[src/rtl/if_stage.sv]
// ---------------------------------------------------------------------------
// if_stage : instruction-fetch stage of the 5-stage MIPS pipeline.
//
// Owns the fetch PC, drives the synchronous-read instruction ROM and holds
// the IF/ID pipeline register. Redirects (jmp/dest) and the load-use stall
// come from the ID stage.
//
// Optional feature macro: DELAY_SLOT_EN
//   defined   : on a taken jmp the delay-slot word is passed on to ID.
//   undefined : on a taken jmp the delay-slot word is squashed (one bubble).
//
// Ports
//   clk        in   rising-edge clock
//   reset      in   synchronous, active-high reset
//   stall      in   load-use stall from ID; holds PC and IF/ID
//   jmp        in   taken branch/jump resolved in ID this cycle
//   dest       in   redirect target, valid when jmp=1
//   inst_en    out  ROM read enable
//   inst_addr  out  ROM byte address (bits [1:0] forced to 0)
//   inst_rdata in   ROM data for the address presented last cycle
//   id_pc      out  PC of the instruction held in IF/ID
//   id_inst    out  instruction held in IF/ID (0 for a bubble)
//   id_valid   out  IF/ID holds a real instruction
//   id_adel    out  sticky: fetch halted on a misaligned redirect target
// ---------------------------------------------------------------------------
module if_stage #(
  parameter logic [31:0] RESET_PC = 32'h0000_0000
) (
  input  logic        clk,
  input  logic        reset,
  input  logic        stall,
  input  logic        jmp,
  input  logic [31:0] dest,
  output logic        inst_en,
  output logic [31:0] inst_addr,
  input  logic [31:0] inst_rdata,
  output logic [31:0] id_pc,
  output logic [31:0] id_inst,
  output logic        id_valid,
  output logic        id_adel
);

  typedef enum logic {RUN, HALT} state_t;

  state_t      r_state;
  state_t      w_nextState;
  logic [31:0] r_pcF;
  logic [31:0] w_nextPc;
  logic [31:0] r_idPc;
  logic [31:0] r_idInst;
  logic        r_idValid;
  logic        r_idAdel;
  logic        w_redirect;
  logic        w_misaligned;

  // A redirect is only honoured while running and not stalled; a stall
  // drops the jmp and ID re-asserts it once the stall clears.
  assign w_redirect   = (r_state == RUN) && !stall && jmp;
  assign w_misaligned = w_redirect && (dest[1:0] != 2'b00);

  // State register.
  always_ff @(posedge clk) begin
    if (reset) begin
      r_state <= RUN;
    end else begin
      r_state <= w_nextState;
    end
  end

  // Next-state logic: HALT is entered on a misaligned redirect and is left
  // only through reset.
  always_comb begin
    w_nextState = r_state;
    if (w_misaligned) begin
      w_nextState = HALT;
    end
  end

  // Output logic: next fetch address and ROM enable. The ROM is also read
  // during reset so that RESET_PC's word is ready on the first run cycle.
  always_comb begin
    w_nextPc = r_pcF + 32'd4;
    inst_en  = 1'b1;
    if (reset) begin
      w_nextPc = RESET_PC;
    end else if (r_state == HALT) begin
      w_nextPc = r_pcF;
      inst_en  = 1'b0;
    end else if (stall) begin
      w_nextPc = r_pcF;
    end else if (jmp) begin
      w_nextPc = dest;
    end
  end

  assign inst_addr = w_nextPc & ~32'h0000_0003;

  // Fetch PC and IF/ID register. pc_f always names the word currently on
  // inst_rdata, so re-reading it during a stall keeps the pair coherent.
  always_ff @(posedge clk) begin
    if (reset) begin
      r_pcF     <= RESET_PC;
      r_idPc    <= 32'h0;
      r_idInst  <= 32'h0;
      r_idValid <= 1'b0;
      r_idAdel  <= 1'b0;
    end else if (r_state == HALT) begin
      r_idInst  <= 32'h0;
      r_idValid <= 1'b0;
    end else if (stall) begin
      r_pcF     <= r_pcF;
    end else if (jmp) begin
      r_pcF  <= dest;
      r_idPc <= r_pcF;
`ifdef DELAY_SLOT_EN
      r_idInst  <= inst_rdata;
      r_idValid <= 1'b1;
`else
      r_idInst  <= 32'h0;
      r_idValid <= 1'b0;
`endif
      if (w_misaligned) begin
        r_idAdel <= 1'b1;
      end
    end else begin
      r_pcF     <= w_nextPc;
      r_idPc    <= r_pcF;
      r_idInst  <= inst_rdata;
      r_idValid <= 1'b1;
    end
  end

  assign id_pc    = r_idPc;
  assign id_inst  = r_idInst;
  assign id_valid = r_idValid;
  assign id_adel  = r_idAdel;

endmodule

[config.mk]
export PLATFORM = asap7
export DESIGN_NAME = if_stage
export DESIGN_NICKNAME = d
export VERILOG_FILES = /design/src/rtl/if_stage.sv
export SDC_FILE = /design/constraint.sdc
export NUM_CORES = 1
export LEC_CHECK = 0
export ABC_AREA = 1
export BUFFER_PORTS_ARGS = -buffer_cell BUFx2_ASAP7_75t_R
export CAP_MARGIN = 30
export CORE_MARGIN = 0.5
export CORE_UTILIZATION = 35
export CORNER = BC
export CTS_CLUSTER_DIAMETER = 50
export DETAILED_ROUTE_END_ITERATION = 10
export PLACE_DENSITY_LB_ADDON = 0.15
export SETUP_SLACK_MARGIN = 50.0
export SLEW_MARGIN = 25
export SYNTH_ARGS = -nofsm -noshare
export SYNTH_HDL_FRONTEND = slang
export SYNTH_SLANG_ARGS = --single-unit
export TNS_END_PERCENT = 1
[constraint.sdc]
# times in ps, capacitances in fF
create_clock -name clk -period 590 [get_ports clk]
set_input_delay 59 -clock clk [delete_from_list [all_inputs] [get_ports clk]]
set_output_delay 59 -clock clk [all_outputs]
set_load 1 [all_outputs]
=== After elaboration in Yosys (flattened, before gate mapping) ===
Index checks and enable logic that the tools add are counted.

* Output and inout port bits: 99
* Register bits after elaboration: 99
* Word-level logic and storage cells: 30
* Input port bits: 68

* Bitwise gates (word level): 2
* Equal/unequal tests: 2
* $add $sub $neg: 1
* Multiplexer cells: 9
* Reductions and logical operators: 9

{| class="wikitable"
|+ Operator list
! operator !! count
|-
| $mux W32 || 6
|-
| $add A32 B3 Y32 const B || 1
|-
| $reduce_and A4 Y1 || 2
|-
| $logic_and A1 B1 Y1 || 3
|-
| $mux W1 || 3
|-
| $ne A3 B2 Y1 const B || 1
|-
| $ne A3 B3 Y1 const B || 1
|-
| $not A1 Y1 || 2
|-
| $reduce_and A2 Y1 || 1
|-
| $reduce_bool A2 Y1 || 1
|-
| $reduce_or A2 Y1 || 1
|-
| $logic_not A1 Y1 || 1
|}

=== Logic depth before layout (Yosys ltp) ===
Gate-level depths: netlist (run 1).

* Depth in word-level cells: 6
* Mapped depth: 9
* Gate-level depth less buffers: 9

=== Worst setup path before layout (run 1) ===
No wires, ideal clock.

* Path type: register to output
* Start point: register r_pcF[2]
* End point: output port inst_addr[26]
* Stages on the path, launching flop included: 10
* Required time: 531.0 ps
* Setup slack: 347.6 ps
* Arrival time: 183.4 ps
* Buffers on the path: 0
* Cell sequence: DFFHQNx1 > NOR2x2 > NAND2x2 > NOR2x2 > NAND2x2 > INVx2 > NAND2x2 > NOR2x1 > OAI21x1 > AOI21x1

* Longest elaborated chain between the ends: 5

{| class="wikitable"
|+ Ends and longest elaborated chain
! item !! RTL line !! text
|-
| from (decl) || 47 || <nowiki>logic [31:0] r_pcF;</nowiki>
|-
| from (signal assigned) || 111 || <nowiki>r_pcF <= r_pcF;</nowiki>
|-
| from (signal assigned) || 113 || <nowiki>r_pcF <= dest;</nowiki>
|-
| from (signal assigned) || 126 || <nowiki>r_pcF <= w_nextPc;</nowiki>
|-
| $add A32 B3 Y32 || 82 || <nowiki>w_nextPc = r_pcF + 32'd4;</nowiki>
|-
| $mux W32 || 91 || <nowiki>end else if (jmp) begin</nowiki>
|-
| $mux W32 || 89 || <nowiki>end else if (stall) begin</nowiki>
|-
| $mux W32 || 86 || <nowiki>end else if (r_state == HALT) begin</nowiki>
|-
| $mux W32 || 84 || <nowiki>if (reset) begin</nowiki>
|-
| to (decl) || 35 || <nowiki>output logic [31:0] inst_addr,</nowiki>
|}

No other way between the ends. The select of a mux whose other input is x is not followed.

=== Worst setup path after layout (run 1) ===
* Start point: register r_state
* End point: output port inst_addr[21]

* Longest elaborated chain between the ends: 2

{| class="wikitable"
|+ Ends and longest elaborated chain
! item !! RTL line !! text
|-
| from (decl) || 45 || <nowiki>state_t r_state;</nowiki>
|-
| from (signal assigned) || 66 || <nowiki>r_state <= w_nextState;</nowiki>
|-
| $mux W32 || 86 ||
|-
| $mux W32 || 84 ||
|}

No other way between the ends. The select of a mux whose other input is x is not followed.

==> run_results.csv, run 1 <==
group,metric,value,unit
cts,cts-root-buf,"BUFx4",
place,port_buffers,164,
floorplanning,num_io_pins,167,
cts,clkTransAtPathRegs,27,ps
cts,clock_path_buffers,2,
sta,period_needed,411,ps
critical_path,endpoint_kind,"output pin",
critical_path,cp-start-kind,"flip-flop",
yosys,netlist_top_cells_area,"DFFHQNx1 (35%), AOI21x1 (12%), NAND2x1 (7.2%)",
floorplanning,core,231,um^2
sta,fin_crit_sh,0.697,
place,hpwl,1.36,mm
grt,grt_pass1_vias,5875,
yosys,netlist_instances,691,
floorplanning,initial_utilization,0.356,
cells_and_area,insertedDiodeCount,0,
yosys,synth_seq_cells,98,
worst_hold_path,hold_class,"in2reg",
worst_hold_path,min-delay-start,"dest[25]",
yosys,ys_types,25,
detailed_routing,routedLengthm2,765,um
detailed_routing,drt_wl_total,1.83,mm
yosys,synth.avg_cell_area,0.119,um^2
critical_path,r2r-start,"r_state",
cells_and_area,finalInstanceArea,97.5,um^2
sta,grt_setup_unrepaired,"no",
cells_and_area,nets,897,
grt,grt_remaining_overflow,0,
critical_path,cp_num_buf_inv,3,
cts,post_cts_resized,0,
run_status,outcome,"finished clean",
place,place_area,94.8,um^2
floorplanning,chipWidth,16.3,um
grt,grt_max_degree,53,
detailed_routing,wl_per_cell,1.93,um
critical_path,cp_slowest_stage_delay,100,ps
sta,finalSetupTns,0,ps
sta,max_freq,2430,MHz
cts,htree_levels,3,
cts,cts_sinks,98,
cells_and_area,syn2layout_area_growth,18.4,%
yosys,netlist_area,82.3,um^2
sta,slew_headroom,0.474,
detailed_routing,drt-vias-per-instance,6.57,
critical_path,cp_max_fo,52,
pwr,ir_drop,1460,uV
critical_path,crit_start,"r_state",
yosys,yosysTopAreaCellShare,0.347,
cts,cts_tree,"done",
pwr,power.density,5890,mW/mm^2
cts,clkLatencyLatePin,52,ps
yosys,seq_area_frac_synth,0.347,
yosys,yosys.area.top_type,"DFFHQNx1",
sta,finalMaxSlewViolations,0,
cts,post-cts-setup-buffers,0,
sta,hold_viol,0,
floorplanning,dieArea,267,um^2
critical_path,cp_slowest_cell,"DFFHQNx1",
detailed_routing,m3_length,858,um
cts,numCtsBuffers,9,
critical_path,required,531,ps
cells_and_area,drive_above_1_share,0.335,
detailed_routing,via_count,6217,
critical_path,crit_chain,"INVx2, NOR2x2, BUFx3, AO21x1, OAI21x1, NOR2x1, BUFx2",
detailed_routing,antenna_left,0,
detailed_routing,wl_m4,134,um
detailed_routing,drtPass1Iterations,4,
sta,skew,3.96,ps
sta,final-setup-viol-count,0,
critical_path,crit_arrival,352,ps
floorplanning,fp.dieH,16.3,um
yosys,yosys_warnings,1,
critical_path,crit_family,"flip-flops",
critical_path,path_class,"reg2out",
detailed_routing,dr.first_iter.drc_count,66,
cts,cts_hold_buf,0,
detailed_routing,drc,0,
sta,worst_pin_slew,168,ps
floorplanning,num_rows,56,
pwr,p_leak,0.0541,uW
place,place_congestion,0.548,
flow_run,maxCapViolations,0,
grt,grt_pass1_wl,2.88,mm
grt,grt.total_usage,0.0843,
## flip-flops by register name, summed over array words and instances (netlist names)
name      count
id_inst      32
r_state       1
id_valid      1
id_pc        32
r_pcF        32
## layout by cell type (no fill, tap or decap)
master,count
NAND2x2,6
XOR2x2,1
AO221x1,1
BUFx3,6
INVx2,5
AND3x1,37
CKINVDCx10,1
BUFx2,164
CKINVDCx8,1
INVx8,1
DFFHQNx1,98
OA21x2,53
AND2x2,21
AO22x1,33
OAI22x1,1
NOR2x2,4
OAI21x1,23
CKINVDCx5p33,1
CKINVDCx6p67,1
OA211x2,1
AO21x1,36
INVx1,108
NOR2x1,47
NAND3x1,13
NAND2x1,68
NOR3x1,3
AOI21x1,85
AND4x2,1
INVx5,2
TIELOx1,2
BUFx4,9
OR2x2,1
## tightest hold or removal path, stage by stage
cell and delay (ps):
BUFx2 11, AOI21x1 11, AOI21x1 9
## per-layer routing
metal | global-route usage | share of wire | vias to the layer above
M1 | - | - | 2517
M2 | 0.203 | 0.42 | 3314
M3 | 0.161 | 0.47 | 287
M4 | 0.0212 | 0.073 | 99
M5 | 0.0267 | 0.038 | 0
M6 | 0 | 0 | 0
M7 | 0 | 0 | -
## synthesized netlist by cell type
master and n:
NOR3x1 3, AND3x1 37, INVx1 110, NOR2x1 47
OAI22x1 1, XOR2x2 1, TIELOx1 1, AND4x2 1
NOR2x2 4, AO221x1 1, OAI21x1 23, INVx2 3
OA21x2 53, OA211x2 1, DFFHQNx1 98, AOI21x1 85
OR2x2 1, AND2x2 21, BUFx3 6, AO21x1 36
NAND2x2 6, BUFx2 38, NAND3x1 13, NAND2x1 68
AO22x1 33
## stage by stage
step            util  power, uW  cells  hold slack (ps)  setup WS (ps)
2_1_floorplan      -        387    692             35.1            348
3_3_place_gp   0.410        422    930             36.1            247
3_5_place_dp   0.410        422    930             36.5            240
4_1_cts        0.422        576    946             22.1            182
5_1_grt        0.422        591    946             21.2            168
6_report       0.422        574    946             22.8            179
## path summary, 6_finish.rpt
kind | to | slack, ps | cells after the start
worst max register to register | id_pc[18] | 305 | 5
worst max-delay path | inst_addr[21] | 179 | 7
worst min-delay path | r_pcF[25] | 23 | 3
worst min register to register | id_pc[19] | 37 | 1
## cell families (layout without fill, tap and decap cells)
group,count (synthesis),count (layout),share of synthesized area
AND/OR/NAND/NOR,201,201,0.235
buffers and inverters,157,299,0.101
flip-flops,98,98,0.347
XOR/XNOR,1,1,0.00195
AO/OA/AOI/OAI,233,233,0.315
other,1,2,0.000531
## cell type report
type,instances,area [um^2]
repair buffers,170,12.5
multi-input cells,435,45.4
tie cells,2,0.0875
clock buffers,9,0.919
clock inverters,7,1.69
fillers,1185,134
inverters,113,5.02
well taps,112,3.27
flip-flops and latches,98,28.6
## report_power, final
part | total (uW) | switching (uW) | internal [uW]
sequential | 284 | 14.1 | 270
clock | 162 | 110 | 51.5
combinational | 128 | 68.2 | 59.8
No activity file was read; power rests on OpenSTA's default activity.
==> inputs of run 2 (changes only) <==
--- a/config.mk
+++ b/config.mk
@@ -5,7 +5,7 @@
 export SDC_FILE = /design/constraint.sdc
 export NUM_CORES = 1
 export LEC_CHECK = 0
-export ABC_AREA = 1
+export ABC_AREA = 0
 export BUFFER_PORTS_ARGS = -buffer_cell BUFx2_ASAP7_75t_R
 export CAP_MARGIN = 30
 export CORE_MARGIN = 0.5
==> constraint.sdc (replaced) <==
# times in ps, capacitances in fF
create_clock -name clk -period 390 [get_ports clk]
set_input_delay 39 -clock clk [delete_from_list [all_inputs] [get_ports clk]]
set_output_delay 39 -clock clk [all_outputs]
set_load 1 [all_outputs]
==> run 2 against run 1 <==
Compared with the run above:
- synthesized cell count fell by 13%
- clock skew rose by 0.19 ps
- sequential share of layout area rose by 2.4 points
- clock power rose by 57%
- sequential cell count did not move
- utilization rose by 0.26 points
- critical path depth fell by 1
- worst hold slack got worse by 15 ps
- die area fell by 8.0%
==> run_results.csv, run 2 <==
group,metric,value,unit
run_status,outcome,"finished clean",
pwr,power.internal,601,uW
detailed_routing,drtPass1Iterations,3,
yosys,netlist_top_cells_area,"DFFHQNx1 (38%), OA211x2 (8.5%), AO22x1 (5.9%)",
yosys,synth.avg_cell_area,0.125,um^2
cts,cts-root-buf,"BUFx4",
cts,clock_path_buffers,2,
cells_and_area,final_common_cell,"BUFx2",
grt,grt.total_usage,0.0875,
critical_path,rr_worst_depth,5,
detailed_routing,dr.first_iter.drc_count,133,
detailed_routing,via_count,6038,
cells_and_area,fillerInstances,1132,
pwr,seqPwrFrac,0.497,
yosys,yosys.area.top_type,"DFFHQNx1",
place,port_buffers,164,
floorplanning,num_rows,54,
yosys,synth_most_common_cell,"DFFHQNx1",
yosys,netlist_instances,604,
sta,worst_pin_slew,133,ps
detailed_routing,drt-vias-per-instance,7.10,
critical_path,cp_max_fo,13,
cts,clkLatencyLatePin,51,ps
cts,cts_sinks,98,
sta,grt_setup_unrepaired,"yes",
detailed_routing,drt_wl_total,1.78,mm
sta,max_freq,2970,MHz
yosys,yosysTopAreaCellShare,0.380,
yosys,netlist_area,75.3,um^2
floorplanning,fp.dieH,15.7,um
floorplanning,core,213,um^2
sta,hold_viol,0,
worst_hold_path,hold_class,"in2reg",
place,place_congestion,0.531,
worst_hold_path,min-delay-start,"dest[1]",
cells_and_area,insertedDiodeCount,0,
cells_and_area,drive_above_1_share,0.427,
pwr,power.share.clock,0.297,
cts,clkTransAtPathRegs,24,ps
cts,cts_tree,"done",
grt,grt_remaining_overflow,0,
yosys,async_reset_ff_frac,0,
critical_path,r2r-start,"r_pcF[5]",
floorplanning,num_io_pins,167,
pwr,ir_drop,2130,uV
cells_and_area,syn2layout_area_growth,19.8,%
sta,period_needed,336,ps
critical_path,rrSetupSlack,157,ps
yosys,synth_seq_cells,98,
critical_path,required,351,ps
sta,slew_headroom,0.584,
pwr,sw_frac_of_total,0.300,
cts,htree_levels,3,
pwr,p_comb_frac,0.206,
critical_path,crit_arrival,297,ps
pwr,switching_power,257,uW
pwr,p_leak,0.0521,uW
yosys,netlist_top_cells_count,"DFFHQNx1 (98), INVx1 (89), OA211x2 (55)",
flow_run,maxCapViolations,0,
yosys,ys_types,28,
critical_path,endpoint_kind,"output pin",
detailed_routing,antenna_left,0,
grt,grt_pass1_wl,2.76,mm
critical_path,cp-start-kind,"flip-flop",
critical_path,r2r-end,"r_pcF[31]",
floorplanning,chipWidth,15.7,um
pwr,power.density,9510,mW/mm^2
cells_and_area,nets,805,
sta,fin_crit_sh,0.863,
cells_and_area,final_cell_mix,"BUFx2 (164), DFFHQNx1 (96), INVx1 (89), OA211x2 (55), AO21x1 (42)",
sta,final-setup-viol-count,0,
floorplanning,initial_utilization,0.354,
worst_hold_path,hold_path_end,"r_pcF[1]",
place,hpwl,1.28,mm
cts,numCtsBuffers,9,
sta,skew,4.15,ps
detailed_routing,drc,0,
grt,grt_pass1_vias,5684,
sta,hold_ws,7.65,ps
detailed_routing,wl_per_cell,2.09,um
grt,grt_max_degree,44,
cts,cts_hold_buf,0,
yosys,yosys_warnings,1,
sta,finalMaxSlewViolations,0,
floorplanning,dieArea,245,um^2
worst_hold_path,hold_path_depth,2,
sta,finalSetupTns,0,ps
critical_path,path_class,"reg2out",
yosys,synth_ff_type,"DFFHQNx1",
yosys,seq_area_frac_synth,0.380,
[run 2: per-layer routing]
metal  vias up  GRT usage  wire length (um)
M6           0          0                 0
M1        2368          -                 -
M3         365      0.168               815
M4          94     0.0242               159
M2        3211      0.205               727
M7           -          0                 0
M5           0     0.0306                72
[run 2: cells by family (layout without fill, tap and decap cells)]
kind of cell           Yosys count  after routing  synth area share
other                            1              2          0.000581
DFF                             98             98             0.380
AOI/OAI and AO/OA              196            196             0.312
and+or+nand+nor                166            166             0.202
buffers and inverters          143            280             0.106
[run 2: what timing repair did]
action / CTS / global route
resized for setup: 3 / 1
cloned: 0 / 0
endpoints found under the setup margin: 3 / 8
setup buffers: 1 / 0
pin swaps: 1 / 0
[run 2: layout make-up]
cell class | count | area, um^2 | area share
sequential | 98 | 28.6 | 0.317
tap | 108 | 3.15 | 0.0349
timing repair buffer | 175 | 13.1 | 0.145
clock inverter | 6 | 1.28 | 0.0142
tie | 2 | 0.0875 | 0.000970
multi-input combinational | 362 | 38.7 | 0.429
clock buffer | 10 | 1.36 | 0.0150
inverter | 89 | 3.89 | 0.0432
[run 2: how the worst max path moves through the flow]
stage | start | to | slack [ps] | cells past startpoint
floorplan | r_pcF[5] | inst_addr[25] | 141 | 6
global placement | stall | inst_addr[10] | 105 | 8
detailed placement | r_pcF[2] | inst_addr[31] | 103 | 6
CTS | r_pcF[5] | inst_addr[31] | 53 | 6
global route | r_pcF[5] | inst_addr[31] | 46 | 6
finish | r_pcF[5] | inst_addr[31] | 54 | 6
[run 2: worst max-delay path, stage by stage (launching register included)]
cell,delay (ps)
DFFHQNx2,53
OR5x1,47
OR3x2,42
OR3x2,38
OA211x2,27
OR3x1,20
BUFx2,14
[run 2: power groups by stage]
stage               Combinational (uW)  Clock (uW)  Sequential, uW
finish                             176         255             426
global route                       186         270             428
CTS                                178         261             426
detailed placement                 176           0             441
global placement                   175           0             441
floorplan                          130           0             436
[run 2: through the flow]
| step | area [um^2] | instances | util | power (uW) | setup slack (ps) |
|---|---|---|---|---|---|
| floorplan | 75.3 | 605 | - | 566 | 141 |
| global placement | 87.4 | 833 | 0.411 | 617 | 105 |
| detailed placement | 87.4 | 833 | 0.411 | 617 | 103 |
| CTS | 90.1 | 850 | 0.424 | 865 | 53.5 |
| global route | 90.2 | 850 | 0.424 | 884 | 46.2 |
| finish | 90.2 | 850 | 0.424 | 858 | 53.5 |
==> inputs of run 3 (changes only) <==
--- a/config.mk
+++ b/config.mk
@@ -8,6 +8,7 @@
 export ABC_AREA = 0
 export BUFFER_PORTS_ARGS = -buffer_cell BUFx2_ASAP7_75t_R
 export CAP_MARGIN = 30
+export CORE_ASPECT_RATIO = 2
 export CORE_MARGIN = 0.5
 export CORE_UTILIZATION = 35
 export CORNER = BC
==> run 3 against run 2 <==
Compared with the run above:
- sequential cell count is the same
- die area grew 0.73%
- register-to-register slack lost 2 ps
- total power grew 5.2%
- sequential power is essentially flat
- critical path type unchanged
- critical endpoint is now inst_addr[15]
==> run_results.csv, run 3 (synthesis results as in run 2) <==
group,metric,value,unit
place,hpwl,1.43,mm
critical_path,path_class,"reg2out",
cells_and_area,insertedDiodeCount,0,
floorplanning,chipWidth,11.4,um
sta,timing.final.ws_setup,55.5,ps
cts,cts_sinks,98,
critical_path,cp_max_fo,9,
pwr,finalPower,902,uW
critical_path,cp_slowest_cell,"DFFHQNx2",
critical_path,endpoint_kind,"output pin",
sta,hold_viol,0,
cts,htree_levels,3,
cts,clkLatencyLatePin,51,ps
floorplanning,fp.dieH,21.7,um
cts,clkTransAtPathRegs,22,ps
cells_and_area,syn2layout_area_growth,21.4,%
place,place_congestion,0.543,
cells_and_area,nets,806,
detailed_routing,drt-vias-per-instance,6.58,
sta,hold_ws,8.21,ps
grt,grt_remaining_overflow,0,
floorplanning,num_rows,76,
sta,final-setup-viol-count,0,
sta,slew_headroom,0.570,
critical_path,rrSetupSlack,155,ps
sta,period_needed,335,ps
critical_path,crit_family,"simple AND/OR/NAND/NOR gates",
detailed_routing,wl_per_cell,2.12,um
sta,fin_crit_sh,0.858,
critical_path,required,351,ps
detailed_routing,antenna_left,0,
detailed_routing,dr.first_iter.drc_count,72,
place,port_buffers,164,
sta,skew,3.31,ps
floorplanning,num_io_pins,167,
detailed_routing,drt_wl_total,1.90,mm
cts,clock_path_buffers,2,
cts,numCtsBuffers,9,
floorplanning,dieArea,247,um^2
critical_path,cp_slowest_stage_delay,57,ps
sta,finalMaxSlewViolations,0,
critical_path,crit_arrival,296,ps
cells_and_area,drive_above_1_share,0.426,
detailed_routing,drtPass1Iterations,3,
flow_run,maxCapViolations,0,
run_status,outcome,"finished clean",
sta,finalSetupTns,0,ps
critical_path,crit_chain,"OR3x1, OR5x1, OR4x1, OA21x2, OA211x2, BUFx2",
pwr,p_leak,0.0528,uW
cells_and_area,final_cell_mix,"BUFx2 (165), DFFHQNx1 (96), INVx1 (89), OA211x2 (55), AO21x1 (42)",
grt,grt_pass1_wl,2.88,mm
cts,cts_tree,"done",
pwr,ir_drop,3770,uV
detailed_routing,via_count,5880,
critical_path,cp-start-kind,"flip-flop",
place,pre_cts_slack,101,ps
grt,grt_pass1_vias,5631,
cells_and_area,final_common_cell,"BUFx2",
pwr,power.density,9880,mW/mm^2
cts,cts-root-buf,"BUFx4",
grt,grt.total_usage,0.0934,
grt,grt_max_degree,62,
sta,grt_setup_unrepaired,"yes",
worst_hold_path,hold_class,"in2reg",
sta,max_freq,2990,MHz
cells_and_area,fillerInstances,1130,
floorplanning,initial_utilization,0.356,
detailed_routing,drc,0,
sta,worst_pin_slew,137,ps
floorplanning,core,212,um^2
critical_path,cp_num_buf_inv,1,
==> run 3: worst register-to-register path: cells and delay by family (launching register included) <==
| kind | cells | stage delay (ps) |
|---|---|---|
| AO/OA/AOI/OAI | 2 | 40 |
| buffers and inverters | 1 | 18 |
| flip-flops | 1 | 57 |
| AND/OR/NAND/NOR | 3 | 110 |
==> run 3: layout make-up <==
cell class | count | area (um^2) | share of cell area
multi-input combinational | 362 | 38.7 | 0.423
sequential | 98 | 28.6 | 0.313
timing repair buffer | 176 | 13.2 | 0.144
tap | 152 | 4.43 | 0.0485
inverter | 89 | 3.89 | 0.0426
clock buffer | 14 | 2.42 | 0.0265
tie | 2 | 0.0875 | 0.000957
clock inverter | 1 | 0.0729 | 0.000798
==> run 3: report_power, final <==
group	leakage, uW	switching (uW)	internal, uW
Combinational	0.0346	87.5	88.9
Clock	0.00223	131	168
Sequential	0.0160	19.6	407
==> run 3: through the flow <==
step	area, um^2	instances	util
floorplan	75.3	605	-
global placement	88.7	878	0.419
detailed placement	88.7	878	0.419
CTS	91.2	893	0.431
global route	91.4	894	0.432
finish	91.4	894	0.432
==> run 3: worst paths after layout <==
check,from,cells after the start,to
hold reg to reg,id_valid,2,id_valid
hold / removal,dest[0],2,r_pcF[0]
setup reg to reg,r_pcF[2],6,r_pcF[20]
setup / recovery,r_pcF[2],6,inst_addr[15]
==> run 3: what timing repair did <==
item                                    CTS  global route
endpoints found under the setup margin    1             2
pin swaps                                 0             1
hold buffers                              0             0
setup buffers                             0             1
gates resized for setup                   2             1
==> run 3: metal layers <==
layer	track usage	up-vias	routed length, um
M4	0.0323	75	177
M5	0.0293	0	61
M3	0.214	323	1040
M1	-	2369	-
M6	0	0	0
M7	0	-	0
M2	0.173	3113	614
